--- config.mk ---
export PLATFORM = asap7
export DESIGN_NAME = vector_alu_sequencer
export DESIGN_NICKNAME = d
export VERILOG_FILES = /design/src/rtl/vector_alu_sequencer.sv
export SDC_FILE = /design/constraint.sdc
export NUM_CORES = 1
export LEC_CHECK = 0
export BUFFER_PORTS_ARGS = -buffer_cell BUFx2_ASAP7_75t_R
export CORE_MARGIN = 1.5
export CORE_UTILIZATION = 45
export CORNER = BC
export DETAILED_ROUTE_END_ITERATION = 10
export GPL_TIMING_DRIVEN = 0
export HOLD_SLACK_MARGIN = 12.0
export PLACE_DENSITY = 0.68
export SLEW_MARGIN = 20
export SYNTH_ARGS = -nofsm -noshare
export SYNTH_HDL_FRONTEND = slang
export SYNTH_SLANG_ARGS = --single-unit
export TNS_END_PERCENT = 20
--- constraint.sdc ---
# times in ps, capacitances in fF
create_clock -name clk_i -period 520 [get_ports clk_i]
set_input_delay 0 -clock clk_i [delete_from_list [all_inputs] [get_ports clk_i]]
set_output_delay 0 -clock clk_i [all_outputs]
set_load 1 [all_outputs]
--- src/rtl/vector_alu_sequencer.sv ---
// vector_alu_sequencer
//
// Takes one decoded vector integer operation (one-hot resource vector,
// funct6, vl), checks that it is legal, and issues it to the vector ALU
// lanes as ceil(vl/LANES) element groups. Each group carries registered
// per-unit control vectors, a lane mask and the index of its first element.
// The multiplier and divider are paced by their latencies.
//
// Ports
//   clk_i, rst_i        clock, asynchronous active-high reset
//   req_valid_i         operation request valid
//   req_ready_o         high only while idle
//   resource_vector_i   one-hot unit select
//   funct6_i            RVV funct6 opcode
//   vl_i                element count
//   grp_valid_o         group valid
//   grp_ready_i         downstream accepts the group
//   grp_index_o         index of the first element in the group
//   lane_mask_o         bit k = (grp_index_o + k < vl)
//   v*_ctrl_o           per-unit control vectors, zero for unselected units
//   done_o              one-cycle pulse when the operation completes
//   illegal_o           one-cycle pulse when a request is rejected
module vector_alu_sequencer #(
  parameter int LANES   = 4,
  parameter int VL_W    = 8,
  parameter int MUL_LAT = 3,
  parameter int DIV_LAT = 8
) (
  input  logic               clk_i,
  input  logic               rst_i,
  input  logic               req_valid_i,
  output logic               req_ready_o,
  input  logic [14:0]        resource_vector_i,
  input  logic [5:0]         funct6_i,
  input  logic [VL_W-1:0]    vl_i,
  output logic               grp_valid_o,
  input  logic               grp_ready_i,
  output logic [VL_W-1:0]    grp_index_o,
  output logic [LANES-1:0]   lane_mask_o,
  output logic [3:0]         vadd_ctrl_o,
  output logic [1:0]         vlog_ctrl_o,
  output logic [1:0]         vshft_ctrl_o,
  output logic [2:0]         vmul_ctrl_o,
  output logic [1:0]         vdiv_ctrl_o,
  output logic [1:0]         vmaxmin_ctrl_o,
  output logic               done_o,
  output logic               illegal_o
);

  localparam logic [1:0] IDLE  = 2'd0;
  localparam logic [1:0] ISSUE = 2'd1;
  localparam logic [1:0] BUSY  = 2'd2;
  localparam logic [1:0] DONE  = 2'd3;

  // Unit selects
  localparam logic [14:0] RV_VADD    = 15'h0001;
  localparam logic [14:0] RV_VLOG    = 15'h0004;
  localparam logic [14:0] RV_VSHFT   = 15'h0008;
  localparam logic [14:0] RV_VMAXMIN = 15'h0010;
  localparam logic [14:0] RV_VMUL    = 15'h0020;
  localparam logic [14:0] RV_VDIV    = 15'h0040;

  // RVV integer funct6 encodings (shared codes are named after every user)
  localparam logic [5:0] F_VADD             = 6'b000000;
  localparam logic [5:0] F_VSUB             = 6'b000010;
  localparam logic [5:0] F_VRSUB            = 6'b000011;
  localparam logic [5:0] F_VMINU            = 6'b000100;
  localparam logic [5:0] F_VMIN             = 6'b000101;
  localparam logic [5:0] F_VMAXU            = 6'b000110;
  localparam logic [5:0] F_VMAX             = 6'b000111;
  localparam logic [5:0] F_VAND             = 6'b001001;
  localparam logic [5:0] F_VOR              = 6'b001010;
  localparam logic [5:0] F_VXOR             = 6'b001011;
  localparam logic [5:0] F_VADC             = 6'b010000;
  localparam logic [5:0] F_VMADC            = 6'b010001;
  localparam logic [5:0] F_VSEXT_VZEXT_VSBC = 6'b010010;
  localparam logic [5:0] F_VMSBC            = 6'b010011;
  localparam logic [5:0] F_VDIVU            = 6'b100000;
  localparam logic [5:0] F_VDIV             = 6'b100001;
  localparam logic [5:0] F_VREMU            = 6'b100010;
  localparam logic [5:0] F_VREM             = 6'b100011;
  localparam logic [5:0] F_VMULHU           = 6'b100100;
  localparam logic [5:0] F_VSLL_VMUL        = 6'b100101;
  localparam logic [5:0] F_VMULHSU          = 6'b100110;
  localparam logic [5:0] F_VMULH            = 6'b100111;
  localparam logic [5:0] F_VSRL             = 6'b101000;
  localparam logic [5:0] F_VSRA_VMADD       = 6'b101001;

  localparam int MAX_LAT = (MUL_LAT > DIV_LAT) ? MUL_LAT : DIV_LAT;
  localparam int CNT_W   = $clog2(MAX_LAT) + 1;
  localparam logic [CNT_W-1:0] MUL_LOAD = (MUL_LAT > 1) ? CNT_W'(MUL_LAT - 2) : '0;
  localparam logic [CNT_W-1:0] DIV_LOAD = (DIV_LAT > 1) ? CNT_W'(DIV_LAT - 2) : '0;
  localparam logic [VL_W:0]    STEP     = (VL_W+1)'(LANES);

  logic [1:0]       state_reg;
  logic [VL_W:0]    index_reg;
  logic [VL_W:0]    vl_reg;
  logic [CNT_W-1:0] cnt_reg;
  logic             is_mul_reg;
  logic             is_div_reg;
  logic             illegal_reg;
  logic [3:0]       vadd_reg;
  logic [1:0]       vlog_reg;
  logic [1:0]       vshft_reg;
  logic [2:0]       vmul_reg;
  logic [1:0]       vdiv_reg;
  logic [1:0]       vmaxmin_reg;

  // Decode of the incoming request
  logic       dec_illegal;
  logic       dec_mul;
  logic       dec_div;
  logic [3:0] dec_vadd;
  logic [1:0] dec_vlog;
  logic [1:0] dec_vshft;
  logic [2:0] dec_vmul;
  logic [1:0] dec_vdiv;
  logic [1:0] dec_vmaxmin;

  always_comb begin
    dec_illegal = 1'b1;
    dec_mul     = 1'b0;
    dec_div     = 1'b0;
    dec_vadd    = '0;
    dec_vlog    = '0;
    dec_vshft   = '0;
    dec_vmul    = '0;
    dec_vdiv    = '0;
    dec_vmaxmin = '0;
    case (resource_vector_i)
      RV_VADD: begin
        dec_illegal = 1'b0;
        case (funct6_i)
          F_VADD:             dec_vadd = 4'b0000;
          F_VSUB:             dec_vadd = 4'b0010;
          F_VRSUB:            dec_vadd = 4'b0011;
          F_VADC:             dec_vadd = 4'b1000;
          F_VMADC:            dec_vadd = 4'b0100;
          F_VSEXT_VZEXT_VSBC: dec_vadd = 4'b1010;
          F_VMSBC:            dec_vadd = 4'b0110;
          default:            dec_illegal = 1'b1;
        endcase
      end
      RV_VLOG: begin
        dec_illegal = 1'b0;
        case (funct6_i)
          F_VAND:  dec_vlog = 2'b01;
          F_VOR:   dec_vlog = 2'b10;
          F_VXOR:  dec_vlog = 2'b11;
          default: dec_illegal = 1'b1;
        endcase
      end
      RV_VSHFT: begin
        dec_illegal = 1'b0;
        case (funct6_i)
          F_VSLL_VMUL:  dec_vshft = 2'b01;
          F_VSRL:       dec_vshft = 2'b10;
          F_VSRA_VMADD: dec_vshft = 2'b11;
          default:      dec_illegal = 1'b1;
        endcase
      end
      RV_VMUL: begin
        dec_illegal = 1'b0;
        dec_mul     = 1'b1;
        case (funct6_i)
          F_VSLL_VMUL: dec_vmul = 3'b011;
          F_VMULH:     dec_vmul = 3'b111;
          F_VMULHU:    dec_vmul = 3'b100;
          F_VMULHSU:   dec_vmul = 3'b101;
          default:     dec_illegal = 1'b1;
        endcase
      end
      RV_VDIV: begin
        dec_illegal = 1'b0;
        dec_div     = 1'b1;
        case (funct6_i)
          F_VDIVU: dec_vdiv = 2'b11;
          F_VDIV:  dec_vdiv = 2'b10;
          F_VREMU: dec_vdiv = 2'b01;
          F_VREM:  dec_vdiv = 2'b00;
          default: dec_illegal = 1'b1;
        endcase
      end
      RV_VMAXMIN: begin
        dec_illegal = 1'b0;
        case (funct6_i)
          F_VMINU: dec_vmaxmin = 2'b01;
          F_VMIN:  dec_vmaxmin = 2'b00;
          F_VMAXU: dec_vmaxmin = 2'b11;
          F_VMAX:  dec_vmaxmin = 2'b10;
          default: dec_illegal = 1'b1;
        endcase
      end
      default: dec_illegal = 1'b1;
    endcase
  end

  // One bit wider than vl so the step past the last group cannot wrap
  logic [VL_W:0] next_index;
  logic          last_grp;
  logic          multi_cycle;
  assign next_index  = index_reg + STEP;
  assign last_grp    = (next_index >= vl_reg);
  assign multi_cycle = (is_mul_reg && (MUL_LAT > 1)) || (is_div_reg && (DIV_LAT > 1));

  always_ff @(posedge clk_i or posedge rst_i) begin
    if (rst_i) begin
      state_reg   <= IDLE;
      index_reg   <= '0;
      vl_reg      <= '0;
      cnt_reg     <= '0;
      is_mul_reg  <= 1'b0;
      is_div_reg  <= 1'b0;
      illegal_reg <= 1'b0;
      vadd_reg    <= '0;
      vlog_reg    <= '0;
      vshft_reg   <= '0;
      vmul_reg    <= '0;
      vdiv_reg    <= '0;
      vmaxmin_reg <= '0;
    end else begin
      illegal_reg <= 1'b0;
      // Set when the current group is finished (handshake or latency expired)
      case (state_reg)
        IDLE: begin
          if (req_valid_i) begin
            if (dec_illegal) begin
              illegal_reg <= 1'b1;
            end else if (vl_i == '0) begin
              state_reg <= DONE;
            end else begin
              index_reg   <= '0;
              vl_reg      <= {1'b0, vl_i};
              is_mul_reg  <= dec_mul;
              is_div_reg  <= dec_div;
              vadd_reg    <= dec_vadd;
              vlog_reg    <= dec_vlog;
              vshft_reg   <= dec_vshft;
              vmul_reg    <= dec_vmul;
              vdiv_reg    <= dec_vdiv;
              vmaxmin_reg <= dec_vmaxmin;
              state_reg   <= ISSUE;
            end
          end
        end
        ISSUE, BUSY: begin
          if ((state_reg == ISSUE) && grp_ready_i && multi_cycle) begin
            // BUSY runs latency-1 cycles after the issue cycle
            cnt_reg   <= is_mul_reg ? MUL_LOAD : DIV_LOAD;
            state_reg <= BUSY;
          end else if ((state_reg == BUSY) && (cnt_reg != '0)) begin
            cnt_reg <= cnt_reg - 1'b1;
          end else if ((state_reg == BUSY) || grp_ready_i) begin
            if (last_grp) begin
              state_reg   <= DONE;
              index_reg   <= '0;
              is_mul_reg  <= 1'b0;
              is_div_reg  <= 1'b0;
              vadd_reg    <= '0;
              vlog_reg    <= '0;
              vshft_reg   <= '0;
              vmul_reg    <= '0;
              vdiv_reg    <= '0;
              vmaxmin_reg <= '0;
            end else begin
              index_reg <= next_index;
              state_reg <= ISSUE;
            end
          end
        end
        default: state_reg <= IDLE;
      endcase
    end
  end

  // Lane mask is only meaningful while a group is presented
  genvar gi;
  generate
    for (gi = 0; gi < LANES; gi++) begin : g_mask
      assign lane_mask_o[gi] = (state_reg == ISSUE) &&
                               ((index_reg + (VL_W+1)'(gi)) < vl_reg);
    end
  endgenerate

  assign req_ready_o    = (state_reg == IDLE);
  assign grp_valid_o    = (state_reg == ISSUE);
  assign done_o         = (state_reg == DONE);
  assign illegal_o      = illegal_reg;
  assign grp_index_o    = index_reg[VL_W-1:0];
  assign vadd_ctrl_o    = vadd_reg;
  assign vlog_ctrl_o    = vlog_reg;
  assign vshft_ctrl_o   = vshft_reg;
  assign vmul_ctrl_o    = vmul_reg;
  assign vdiv_ctrl_o    = vdiv_reg;
  assign vmaxmin_ctrl_o = vmaxmin_reg;

endmodule

* Yosys cells after proc, flatten, opt, wreduce, memory -nomap -nowiden
Index checks and enable logic that the tools add are counted.
** Cells by class
- Mux-type cells :: 91
- Add/subtract/negate cells :: 5
- Order comparisons :: 5
- Reduce and logical (&&, ||, !) cells :: 27
- Equal/unequal tests :: 41
- Bitwise operators :: 2
** Operators by type and width (number)
- $mux W9 :: 7
- $eq A6 B6 Y1 const B :: 10
- $mux W2 :: 27
- $mux W4 :: 10
- $lt A9 B8 Y1 :: 4
- $mux W3 :: 9
- $eq A6 B3 Y1 const B :: 4
- $eq A6 B5 Y1 const B :: 4
- $pmux W2 S3 :: 4
- $pmux W4 S6 :: 1
- $mux W1 :: 21
- $pmux W2 S2 :: 5
- $add A9 B2 Y9 const B :: 2
- $eq A6 B4 Y1 const B :: 3
- $pmux W9 S2 :: 1
- $eq A15 B1 Y1 const B :: 1
- $eq A15 B3 Y1 const B :: 1
- $eq A15 B4 Y1 const B :: 1
- $eq A15 B5 Y1 const B :: 1
- $eq A15 B6 Y1 const B :: 1
- $eq A15 B7 Y1 const B :: 1
- $ne A2 B2 Y1 const B :: 7
- $eq A6 B2 Y1 const B :: 2
- $pmux W3 S4 :: 1
- other kinds (27) :: 43
** Word-level totals
- Register bits :: 41
- Input port bits :: 33
- Output and inout bits :: 31
- Logic and storage cells :: 184

* Longest topological paths before layout
Gate-level depths: netlist of run 1.
- Depth after elaboration :: 7
- Depth in mapped cells :: 9

* Least setup slack after synthesis of run 1
OpenSTA, ideal clock, no wires.
- Path kind :: register to register
- From :: register index_reg[4]
- To :: register vadd_reg[3] (netlist: vadd_ctrl_o[3])
- Slack :: 277.0 ps
- Buffers on the path :: 1
- Stages on the path, launching flop included :: 9
- Data arrival time :: 228.4 ps
- Cells stage by stage :: DFFASRHQNx1 > OR4x1 > NOR2x1 > OA21x2 > OA222x2 > AO211x2 > BUFx3 > AND4x1 > AO21x2
** On the way
- Cells in the longest elaborated chain, start to end :: 4
** RTL lines
- from (decl) :: line 96 : logic [VL_W:0] index_reg;
- from (signal assigned) :: line 266 : index_reg <= next_index;
- $add A9 B3 Y9 :: line 202 : assign next_index = index_reg + STEP;
- $ge A9 B8 Y1 :: line 203 : assign last_grp = (next_index >= vl_reg);
- $ne A2 B2 Y1 (no line)
- $reduce_and A8 Y1 (no line)
- to (signal assigned) :: line 236 : vadd_reg <= dec_vadd;
- to (decl) :: line 102 : logic [3:0] vadd_reg;
No other way between the ends.
A chain may end at the register's enable or synchronous reset.

* Worst setup path in the final report of run 1
- From :: register index_reg[4]
- To :: register is_div_reg
** On the way
- Cells in the longest elaborated chain, start to end :: 4
** RTL lines
- $add A9 B3 Y9 :: line 202
- $ge A9 B8 Y1 :: line 203
- $ne A2 B2 Y1 (no line)
- $reduce_and A8 Y1 (no line)
- to (signal assigned) :: line 235 : is_div_reg <= dec_div;
- to (decl) :: line 100 : logic is_div_reg;
No other way between the ends.

==> qor.csv, run 1 <==
stage,metric,value,unit
run_status,status,"finished, final reports clean",
routing,vias,3773,
timing,tightest_slew,63.2,ps
layout,area_growth,31.5,%
timing,finalSetupViolations,0,
setup_path,arrival,309,ps
power,p_leak,31.6,nW
power,pwr-share-seq,0.252,
run,cap_violations,0,
die,num_rows,35,
setup_path,critPathKind,reg2reg,
power,p_per_area,8500,nW/um^2
global_routing,grt_pass1_wl,1.67,mm
place,dp_slack,261,ps
logic_synthesis,ys_warn_count,1,
clocking,cts_resized,0,
timing,fin_ws,252,ps
die,dieArea,162,sq um
setup_path,crit_fanout,10,
logic_synthesis,synth.top_cell.area_share,0.338,
die,io_pins,64,
clocking,cts_buffers,5,
clocking,htree_levels,2,
clocking,ctsRootBufferMaster,BUFx2,
routing,ant_nets,0,
routing,wl_per_cell,1.84,microns
routing,vias_per_cell,6.60,
setup_path,crit_path_start_kind,flip-flop,
timing,hold_viol_final,0,
power,p_sw,0.208,mW
power,clkPwrFrac,0.167,
logic_synthesis,ys.flop_type,DFFASRHQNx1,
timing,period_share,0.516,
place,hpwl,773,microns
global_routing,grt_overflow,0,
clocking,cts_setup_buffers,0,
setup_path,endpoint_kind,flip-flop,
die,die_w,12.7,microns
timing,setup_tns,0,ps
clocking,cts_buffer_depth,2,
clocking,clock_latency,41,ps
timing,min_period,268,ps
routing,drc,0,
logic_synthesis,avgSynthCellArea,0.127,sq um
logic_synthesis,yosysSeqAreaShare,0.338,
logic_synthesis,syn_area,42.7,sq um
logic_synthesis,synth-seq-cells,38,
layout,finalNetCount,534,
power,switching_share,0.437,
layout,drive_gt1_frac,0.410,
logic_synthesis,syn_inst,337,
timing,clock_skew,4.23,ps
clocking,cts.sinks,38,
place,port_buffers,59,
die,core_region_area,91.9,sq um
routing,drt_iter0_markers,76,
global_routing,grt_max_degree,39,
logic_synthesis,yosys.cell_types.count,39,
place,place_congestion,0.530,
timing,slew_headroom,0.803,
timing,maxSlewViolCount,0,
routing,wl,1.05,mm
clocking,cts-hold-fix-buffers,53,
logic_synthesis,synth_area_leaders,"DFFASRHQNx1, INVx1, AO21x1, OR4x1, AND4x1",
min_path,worstHoldPathType,in2reg,
power,power_frac_comb,0.581,
die,initial_core_util,0.465,
routing,drtPass1Iterations,4,
global_routing,grt_pass1_vias,3422,
timing,clock.fmax,3730,MHz
clocking,cts_tree,built,
layout,largest_reg_flops,8,
clocking,cts.clk_slew.worst_paths,30,ps
global_routing,grt_use_total,0.0775,
die,die_y,12.7,microns
layout,antenna_cells,0,
power,ir_worst_vdd,0.00406,V
power,internal_power,0.269,mW
logic_synthesis,netlist.top_cell.by_area,DFFASRHQNx1,
timing,rsz0062_at_grt,false,
logic_synthesis,synthArstFlopShare,1.00,
setup_path,cp.required,561,ps
## synth_stat cells (3+ instances only)
master and count:
AND2x2 15, INVx1 55, AOI21x1 9, AO221x1 4
BUFx2 11, DFFASRHQNx1 38, OR3x1 13, XNOR2x2 4
AO21x2 4, BUFx3 6, AND5x1 7, OR5x1 5
AND4x1 18, AOI211x1 3, NAND2x1 17, OAI21x1 4
OA211x2 6, OA21x2 13, XOR2x2 3, OAI22x1 5
OA222x2 3, AO21x1 23, AND3x1 13, AO32x1 3
MAJx2 4, OR4x1 19, NOR2x1 16
## kinds of logic (layout without fill, tap and decap cells)
group	after synthesis	in the layout	synth area share
XOR/XNOR	7	7	0.0263
buffers and inverters	74	201	0.0943
AO/OA/AOI/OAI	83	83	0.233
adder cells (fa/ha/maj)	4	4	0.0123
AND/OR/NAND/NOR	129	129	0.295
other	2	40	0.00205
flip-flops	38	38	0.338
## routing by layer
layer | track usage | routed length [microns] | vias up
M7 | 0 | 0 | -
M6 | 0 | 0 | 0
M5 | 0.0227 | 40 | 0
M4 | 0.0214 | 120 | 43
M3 | 0.145 | 471 | 265
M2 | 0.190 | 418 | 1974
M1 | - | - | 1491
## metrics by stage
step	utilization	power (mW)	instances	cell area (sq um)	hold slack, ps
3_5_place_dp	0.552	0.390	504	50.7	17.5
3_3_place_gp	0.552	0.386	504	50.7	17.3
4_1_cts	0.604	0.476	565	55.4	12.7
5_1_grt	0.611	0.494	572	56.1	12.1
6_report	0.611	0.477	572	56.1	13.7
2_1_floorplan	-	0.340	375	44.3	4.86
## path summary, 6_finish.rpt
check / start / to / slack, ps / depth (start not counted)
min in group asynchronous: rst_i / vadd_ctrl_o[0] / 22 / 7
worst min register to register: vmul_ctrl_o[2] / vmul_ctrl_o[2] / 40 / 1
max in group asynchronous: rst_i / vl_reg[5] / 469 / 7
worst max-delay path: index_reg[4] / is_div_reg / 252 / 9
worst max register to register: index_reg[4] / is_div_reg / 252 / 9
worst min-delay path: funct6_i[4] / vadd_ctrl_o[2] / 14 / 5
## cell usage in the layout, fill, tap and decap left out, types with 6 or more instances in the layout
cell | netlist | routed
OR4x1 | 19 | 19
OA21x2 | 13 | 13
AND5x1 | 7 | 7
DFFASRHQNx1 | 38 | 38
INVx1 | 55 | 55
AO21x1 | 23 | 23
NAND2x1 | 17 | 17
BUFx3 | 6 | 6
TIEHIx1 | 1 | 38
BUFx2 | 11 | 133
OR3x1 | 13 | 13
AND2x2 | 15 | 15
OA211x2 | 6 | 6
AND4x1 | 18 | 18
NOR2x1 | 16 | 16
AOI21x1 | 9 | 9
AND3x1 | 13 | 13
## area by class of cell
type	instances	area, sq um
fillers	532	35.8
multi-input cells	223	24.2
flip-flops and latches	38	14.4
repair buffers	119	8.82
inverters	55	2.41
well taps	70	2.04
tie cells	40	1.75
plain buffers	19	1.62
clock buffers	7	0.831
clock inverters	1	0.0729
## worst max-delay path, cell delays in order (launching register included)
cell         delay, ps
DFFASRHQNx1         61
OR4x1               41
NOR2x1              13
OA21x2              17
OA222x2             29
AO211x2             30
BUFx3               23
AND3x1              27
OAI22x1             11
BUFx2               16
## power groups by stage
stage	Combinational (mW)	Sequential, mW	Clock, mW
floorplan	0.219	0.121	0
global route	0.289	0.121	0.0839
finish	0.277	0.120	0.0796
detailed placement	0.266	0.123	0
CTS	0.274	0.120	0.0809
global placement	0.264	0.123	0
Power figures use the tool's default switching activity.
==> run 2, diff against run 1 <==
==> constraint.sdc (replaced) <==
# times in ps, capacitances in fF
create_clock -name clk_i -period 265 [get_ports clk_i]
set_input_delay 0 -clock clk_i [delete_from_list [all_inputs] [get_ports clk_i]]
set_output_delay 0 -clock clk_i [all_outputs]
set_load 1 [all_outputs]
==> run 2 against run 1 <==
Critical endpoint is now vlog_ctrl_o[1]. Register-to-register slack lost 250 ps. Via count grew 2.1%. First-iteration DRC count shrank 7.9%. Largest cell class unchanged. Sequential share of layout area shrank 0.24 points. Core utilization grew 0.59 points. Total power grew 96%. Global-route usage is essentially flat.
==> qor.csv, run 2 (synthesized netlist as in run 1, its figures left out) <==
stage,metric,value,unit,change
run_status,status,"finished, final reports clean",,unchanged
place,hpwl,773,microns,unchanged
setup_path,crit_fanout,8,,was 10
run,cap_violations,0,,unchanged
clocking,cts_buffer_depth,2,,unchanged
place,place_congestion,0.530,,unchanged
clocking,cts_tree,built,,unchanged
global_routing,grt_max_degree,39,,unchanged
layout,antenna_cells,0,,unchanged
timing,clock_skew,3.92,ps,was 4.23 ps
die,dieArea,162,sq um,unchanged
power,p_per_area,16500,nW/um^2,was 8500 nW/um^2
die,die_w,12.7,microns,unchanged
timing,hold_viol_final,0,,unchanged
routing,drc,0,,unchanged
routing,dr_wl_m3,473,microns,was 471 microns
setup_path,arrival,288,ps,was 309 ps
clocking,cts.sinks,38,,unchanged
global_routing,grt_pass1_vias,3410,,was 3422
min_path,worstHoldPathType,in2reg,,unchanged
clocking,ctsRootBufferMaster,BUFx2,,unchanged
die,core_region_area,91.9,sq um,unchanged
global_routing,grt_overflow,0,,unchanged
clocking,cts_buffers,5,,unchanged
setup_path,crit_path_start_kind,flip-flop,,unchanged
die,num_rows,35,,unchanged
timing,finalSetupViolations,0,,unchanged
global_routing,grt_use_total,0.0773,,was 0.0775
power,p_leak,32.8,nW,was 31.6 nW
layout,largest_reg_flops,8,,unchanged
layout,finalNetCount,538,,was 534
place,dp.cells,504,,unchanged
timing,min_period,259,ps,was 268 ps
clocking,htree_levels,2,,unchanged
timing,rsz0062_at_grt,false,,unchanged
routing,drt_iter0_markers,70,,was 76
layout,area_growth,32.7,%,was 31.5%
routing,wl,1.06,mm,was 1.05 mm
timing,setup_tns,0,ps,unchanged
layout,final_cell_mix,"BUFx2, INVx1, DFFASRHQNx1, TIEHIx1, AO21x1",,unchanged
timing,tightest_slew,63.0,ps,was 63.2 ps
die,initial_core_util,0.465,,unchanged
layout,final_cells,576,,was 572
place,placed_area,50.7,sq um,unchanged
die,die_y,12.7,microns,unchanged
layout,final_area,56.6,sq um,was 56.1 sq um
power,ir_worst_vdd,0.00796,V,was 0.00406 V
setup_path,endpoint_kind,flip-flop,,unchanged
routing,ant_nets,0,,unchanged
routing,wl_m4,120,microns,unchanged
layout,postLayoutCoreUtil,0.617,,was 0.611
setup_path,critPathKind,reg2reg,,unchanged
layout,drive_gt1_frac,0.415,,was 0.410
die,io_pins,64,,unchanged
timing,clock.fmax,3860,MHz,was 3730 MHz
clocking,cts.clk_slew.worst_paths,27,ps,was 30 ps
global_routing,grt_pass1_wl,1.66,mm,was 1.67 mm
routing,drtPass1Iterations,4,,unchanged
timing,maxSlewViolCount,0,,unchanged
clocking,clock_latency,40,ps,was 41 ps
routing,wl_per_cell,1.84,microns,about the same
routing,wl_m2,424,microns,was 418 microns
place,port_buffers,59,,unchanged
routing,vias_per_cell,6.69,,was 6.60
timing,slew_headroom,0.803,,about the same
layout,nFillCells,520,,was 532
layout,final_common_cell,BUFx2,,unchanged
timing,period_share,0.978,,was 0.516
setup_path,cp.required,294,ps,was 561 ps
routing,vias,3854,,was 3773
timing,whs,14.4,ps,was 13.7 ps
## run 2: changes by cell type in the layout (fill, tap and decap cells not counted)
cell	delta
BUFx6f	+3
BUFx3	+2
BUFx2	-1
## run 2: routing by layer
metal	track usage	vias to the layer above	part of all wire
M1	-	1499	-
M2	0.190	2034	0.40
M3	0.144	278	0.45
M4	0.0214	43	0.11
M5	0.0227	0	0.037
M6	0	0	0
M7	0	-	0
## run 2: what timing repair did
action / 4_1_cts / 5_1_grt
hold buffers: 52 / 5
endpoints found under the hold margin: 29 / 12
setup buffers: 0 / 5
endpoints found under the setup margin: 0 / 7
gates resized for setup: 0 / 4
## run 2: area by class of cell
class	count	area (sq um)	share of cell area
Multi-Input combinational cell	223	24.2	0.427
Sequential cell	38	14.4	0.254
Timing Repair Buffer	123	9.19	0.162
Inverter	55	2.41	0.0425
Tap cell	70	2.04	0.0360
Buffer	19	1.79	0.0317
Tie cell	40	1.75	0.0309
Clock buffer	7	0.831	0.0147
Clock inverter	1	0.0729	0.00129
## run 2: final timing paths
kind	startpoint	endpoint	slack [ps]	cells after the start
worst min-delay path	req_valid_i	illegal_o	14	6
worst max-delay path	index_reg[3]	vlog_ctrl_o[1]	6	9
max in group asynchronous	rst_i	vl_reg[5]	214	7
min in group asynchronous	rst_i	vadd_ctrl_o[0]	22	7
worst max register to register	index_reg[3]	vlog_ctrl_o[1]	6	9
worst min register to register	vmul_ctrl_o[2]	vmul_ctrl_o[2]	40	1
## run 2: report_power, final
part | internal, mW | total (mW) | switching, mW
clock | 0.0788 | 0.156 | 0.0771
combinational | 0.242 | 0.545 | 0.304
sequential | 0.208 | 0.236 | 0.0277
total | 0.528 | 0.937 | 0.409
## run 2: worst max-delay path, stage by stage, from the launching register on
cell	delay, ps
DFFASRHQNx1	46
BUFx6f	18
OR3x1	26
MAJx2	23
MAJx2	20
AOI221x1	20
AO211x2	33
BUFx3	16
AND5x1	29
AO21x2	14
## run 2: metrics by stage
stage                     setup slack, ps  power [mW]
after floorplan                      22.0       0.667
after global placement               5.86       0.758
after detailed placement             5.60       0.764
after CTS                           0.813       0.933
after global routing                0.649       0.971
final                                5.74       0.937
==> run 3, diff against run 2 <==
--- a/config.mk
+++ b/config.mk
@@ -5,7 +5,7 @@
 export SDC_FILE = /design/constraint.sdc
 export NUM_CORES = 1
 export LEC_CHECK = 0
-export BUFFER_PORTS_ARGS = -buffer_cell BUFx2_ASAP7_75t_R
+export BUFFER_PORTS_ARGS = -buffer_cell BUFx4_ASAP7_75t_R
 export CORE_MARGIN = 1.5
 export CORE_UTILIZATION = 45
 export CORNER = BC
==> run 3 against run 2 <==
Hold slack worse by 0.55 ps. Sequential power hardly changed. Setup slack better by 1.4 ps. Clock power is 7% lower. Sequential share of layout area is 0.30 points lower.
==> qor.csv, run 3 (synthesized netlist as in run 1, its figures left out) <==
stage,metric,value,unit,change
layout,final_cell_mix,"BUFx2, BUFx4, INVx1, DFFASRHQNx1, TIEHIx1",,"was BUFx2, INVx1, DFFASRHQNx1, TIEHIx1, AO21x1"
die,die_w,12.7,microns,unchanged
layout,final_area,57.3,sq um,was 56.6 sq um
layout,final_cells,562,,was 576
setup_path,regToRegSetupSlack,7,ps,was 6 ps
die,num_rows,35,,unchanged
layout,drive_gt1_frac,0.398,,was 0.415
timing,period_share,0.973,,was 0.978
global_routing,grt_max_degree,39,,unchanged
die,die_y,12.7,microns,unchanged
min_path,worstHoldPathType,in2reg,,unchanged
timing,clock_skew,3.79,ps,was 3.92 ps
layout,final_common_cell,BUFx2,,unchanged
routing,wl,1.05,mm,was 1.06 mm
timing,setup_tns,0,ps,unchanged
place,place_congestion,0.532,,was 0.530
power,ir_worst_vdd,0.00692,V,was 0.00796 V
layout,finalNetCount,524,,was 538
setup_path,timing.rr.end,vdiv_ctrl_o[1],,was vlog_ctrl_o[1]
clocking,cts.sinks,38,,unchanged
setup_path,crit_fanout,10,,was 8
setup_path,crit_family,compound AO/OA/AOI/OAI gates,,unchanged
power,p_per_area,16500,nW/um^2,about the same
timing,whs,13.9,ps,was 14.4 ps
place,dp.cells,504,,unchanged
setup_path,crit_path_start_kind,flip-flop,,unchanged
setup_path,endpoint_kind,flip-flop,,unchanged
setup_path,cp_num_buf_inv,2,,unchanged
setup_path,r2r-start,index_reg[2],,was index_reg[3]
setup_path,cp.required,291,ps,was 294 ps
routing,drt_iter0_markers,85,,was 70
clocking,cts.clk_slew.worst_paths,27,ps,about the same
timing,min_period,258,ps,was 259 ps
layout,largest_reg_flops,8,,unchanged
clocking,cts_buffers,5,,unchanged
clocking,ctsRootBufferMaster,BUFx2,,unchanged
timing,slew_headroom,0.802,,was 0.803
routing,drtPass1Iterations,5,,was 4
setup_path,cpMaxStageDelayCell,DFFASRHQNx1,,unchanged
setup_path,critPathKind,reg2reg,,unchanged
setup_path,path_common_cell,BUFx6f,,was MAJx2
run,cap_violations,0,,unchanged
power,finalPower,0.945,mW,was 0.937 mW
die,io_pins,64,,unchanged
timing,hold_viol_final,0,,unchanged
timing,maxSlewViolCount,0,,unchanged
layout,antenna_cells,0,,unchanged
die,core_region_area,91.9,sq um,unchanged
setup_path,arrival,284,ps,was 288 ps
setup_path,r2r_cells,9,,unchanged
clocking,htree_levels,2,,unchanged
setup_path,path_depth,9,,unchanged
place,placed_area,52.4,sq um,was 50.7 sq um
routing,vias_per_cell,6.72,,was 6.69
power,p_leak,33.8,nW,was 32.8 nW
clocking,cts_tree,built,,unchanged
setup_path,path_cells,BUFx6f > OR4x1 > NOR2x1 > OA21x2 > OA222x2 > AO211x2 > BUFx6f > AND4x1 > AO21x1,,was BUFx6f > OR3x1 > MAJx2 > MAJx2 > AOI221x1 > AO211x2 > BUFx3 > AND5x1 > AO21x2
die,dieArea,162,sq um,unchanged
routing,vias,3779,,was 3854
setup_path,cp-startpoint,index_reg[2],,was index_reg[3]
setup_path,cp_slowest_stage_delay,46,ps,about the same
place,hpwl,794,microns,was 773 microns
routing,drc,0,,unchanged
routing,wl_per_cell,1.86,microns,was 1.84 microns
layout,area_growth,34.3,%,was 32.7%
clocking,cts_buffer_depth,2,,unchanged
global_routing,grt_use_total,0.0786,,was 0.0773
die,initial_core_util,0.465,,unchanged
run_status,status,"finished, final reports clean",,unchanged
global_routing,grt_pass1_wl,1.71,mm,was 1.66 mm
timing,finalSetupViolations,0,,unchanged
timing,tightest_slew,63.3,ps,was 63.0 ps
global_routing,grt_overflow,0,,unchanged
timing,clock.fmax,3880,MHz,was 3860 MHz
global_routing,grt_pass1_vias,3507,,was 3410
place,port_buffers,59,,unchanged
setup_path,crit_path_end,vdiv_ctrl_o[1],,was vlog_ctrl_o[1]
routing,ant_nets,0,,unchanged
clocking,clock_latency,39,ps,was 40 ps
run 3: metrics by stage:
step                utilization  worst slack [ps]
finish                    0.624              7.19
CTS                       0.615              1.06
detailed placement        0.570              2.74
floorplan                     -              22.0
global route              0.624            -0.196
global placement          0.570              5.85
run 3: area by class of cell:
type,count,area [sq um]
well taps,70,2.04
flip-flops and latches,38,14.4
fillers,543,34.5
inverters,55,2.41
multi-input cells,223,24.2
clock buffers,8,0.846
plain buffers,19,1.74
repair buffers,109,9.97
tie cells,40,1.75
run 3: worst min path at each step:
stage	startpoint	endpoint	slack [ps]	cells after the start
floorplan	req_valid_i	illegal_o	5	2
detailed placement	vl_i[4]	vl_reg[4]	22	2
CTS	funct6_i[0]	vdiv_ctrl_o[0]	12	5
global route	vl_i[3]	vl_reg[3]	13	5
global placement	vl_i[4]	vl_reg[4]	22	2
finish	funct6_i[0]	vdiv_ctrl_o[0]	14	5
run 3: worst min-delay path: cells and delay by family:
family	cells	cell delay, ps
buffers and inverters	2	30
AND/OR/NAND/NOR	2	24
AO/OA/AOI/OAI	1	14
run 3: report_power, final:
part           switching (mW)  internal [mW]  total, mW  leakage (nW)
clock network          0.0726         0.0727      0.145         0.641
registers              0.0280          0.208      0.236          3.98
logic                   0.300          0.264      0.564          29.2
run 3: timing repair:
action                                 CTS  global route
setup endpoints to repair                1             7
setup buffers                            3             0
endpoints found under the hold margin   25            38
resized for setup                        0             3
pin swaps                                1             2
hold buffers                            41             4
run 3: routing by layer:
layer	share of wire	global-route usage	routed length [microns]	vias to the layer above
M1	-	-	-	1471
M2	0.40	0.192	419	2008
M3	0.45	0.148	473	251
M4	0.11	0.0219	110	49
M5	0.041	0.0230	43	0
M6	0	0	0	0
M7	0	0	0	-
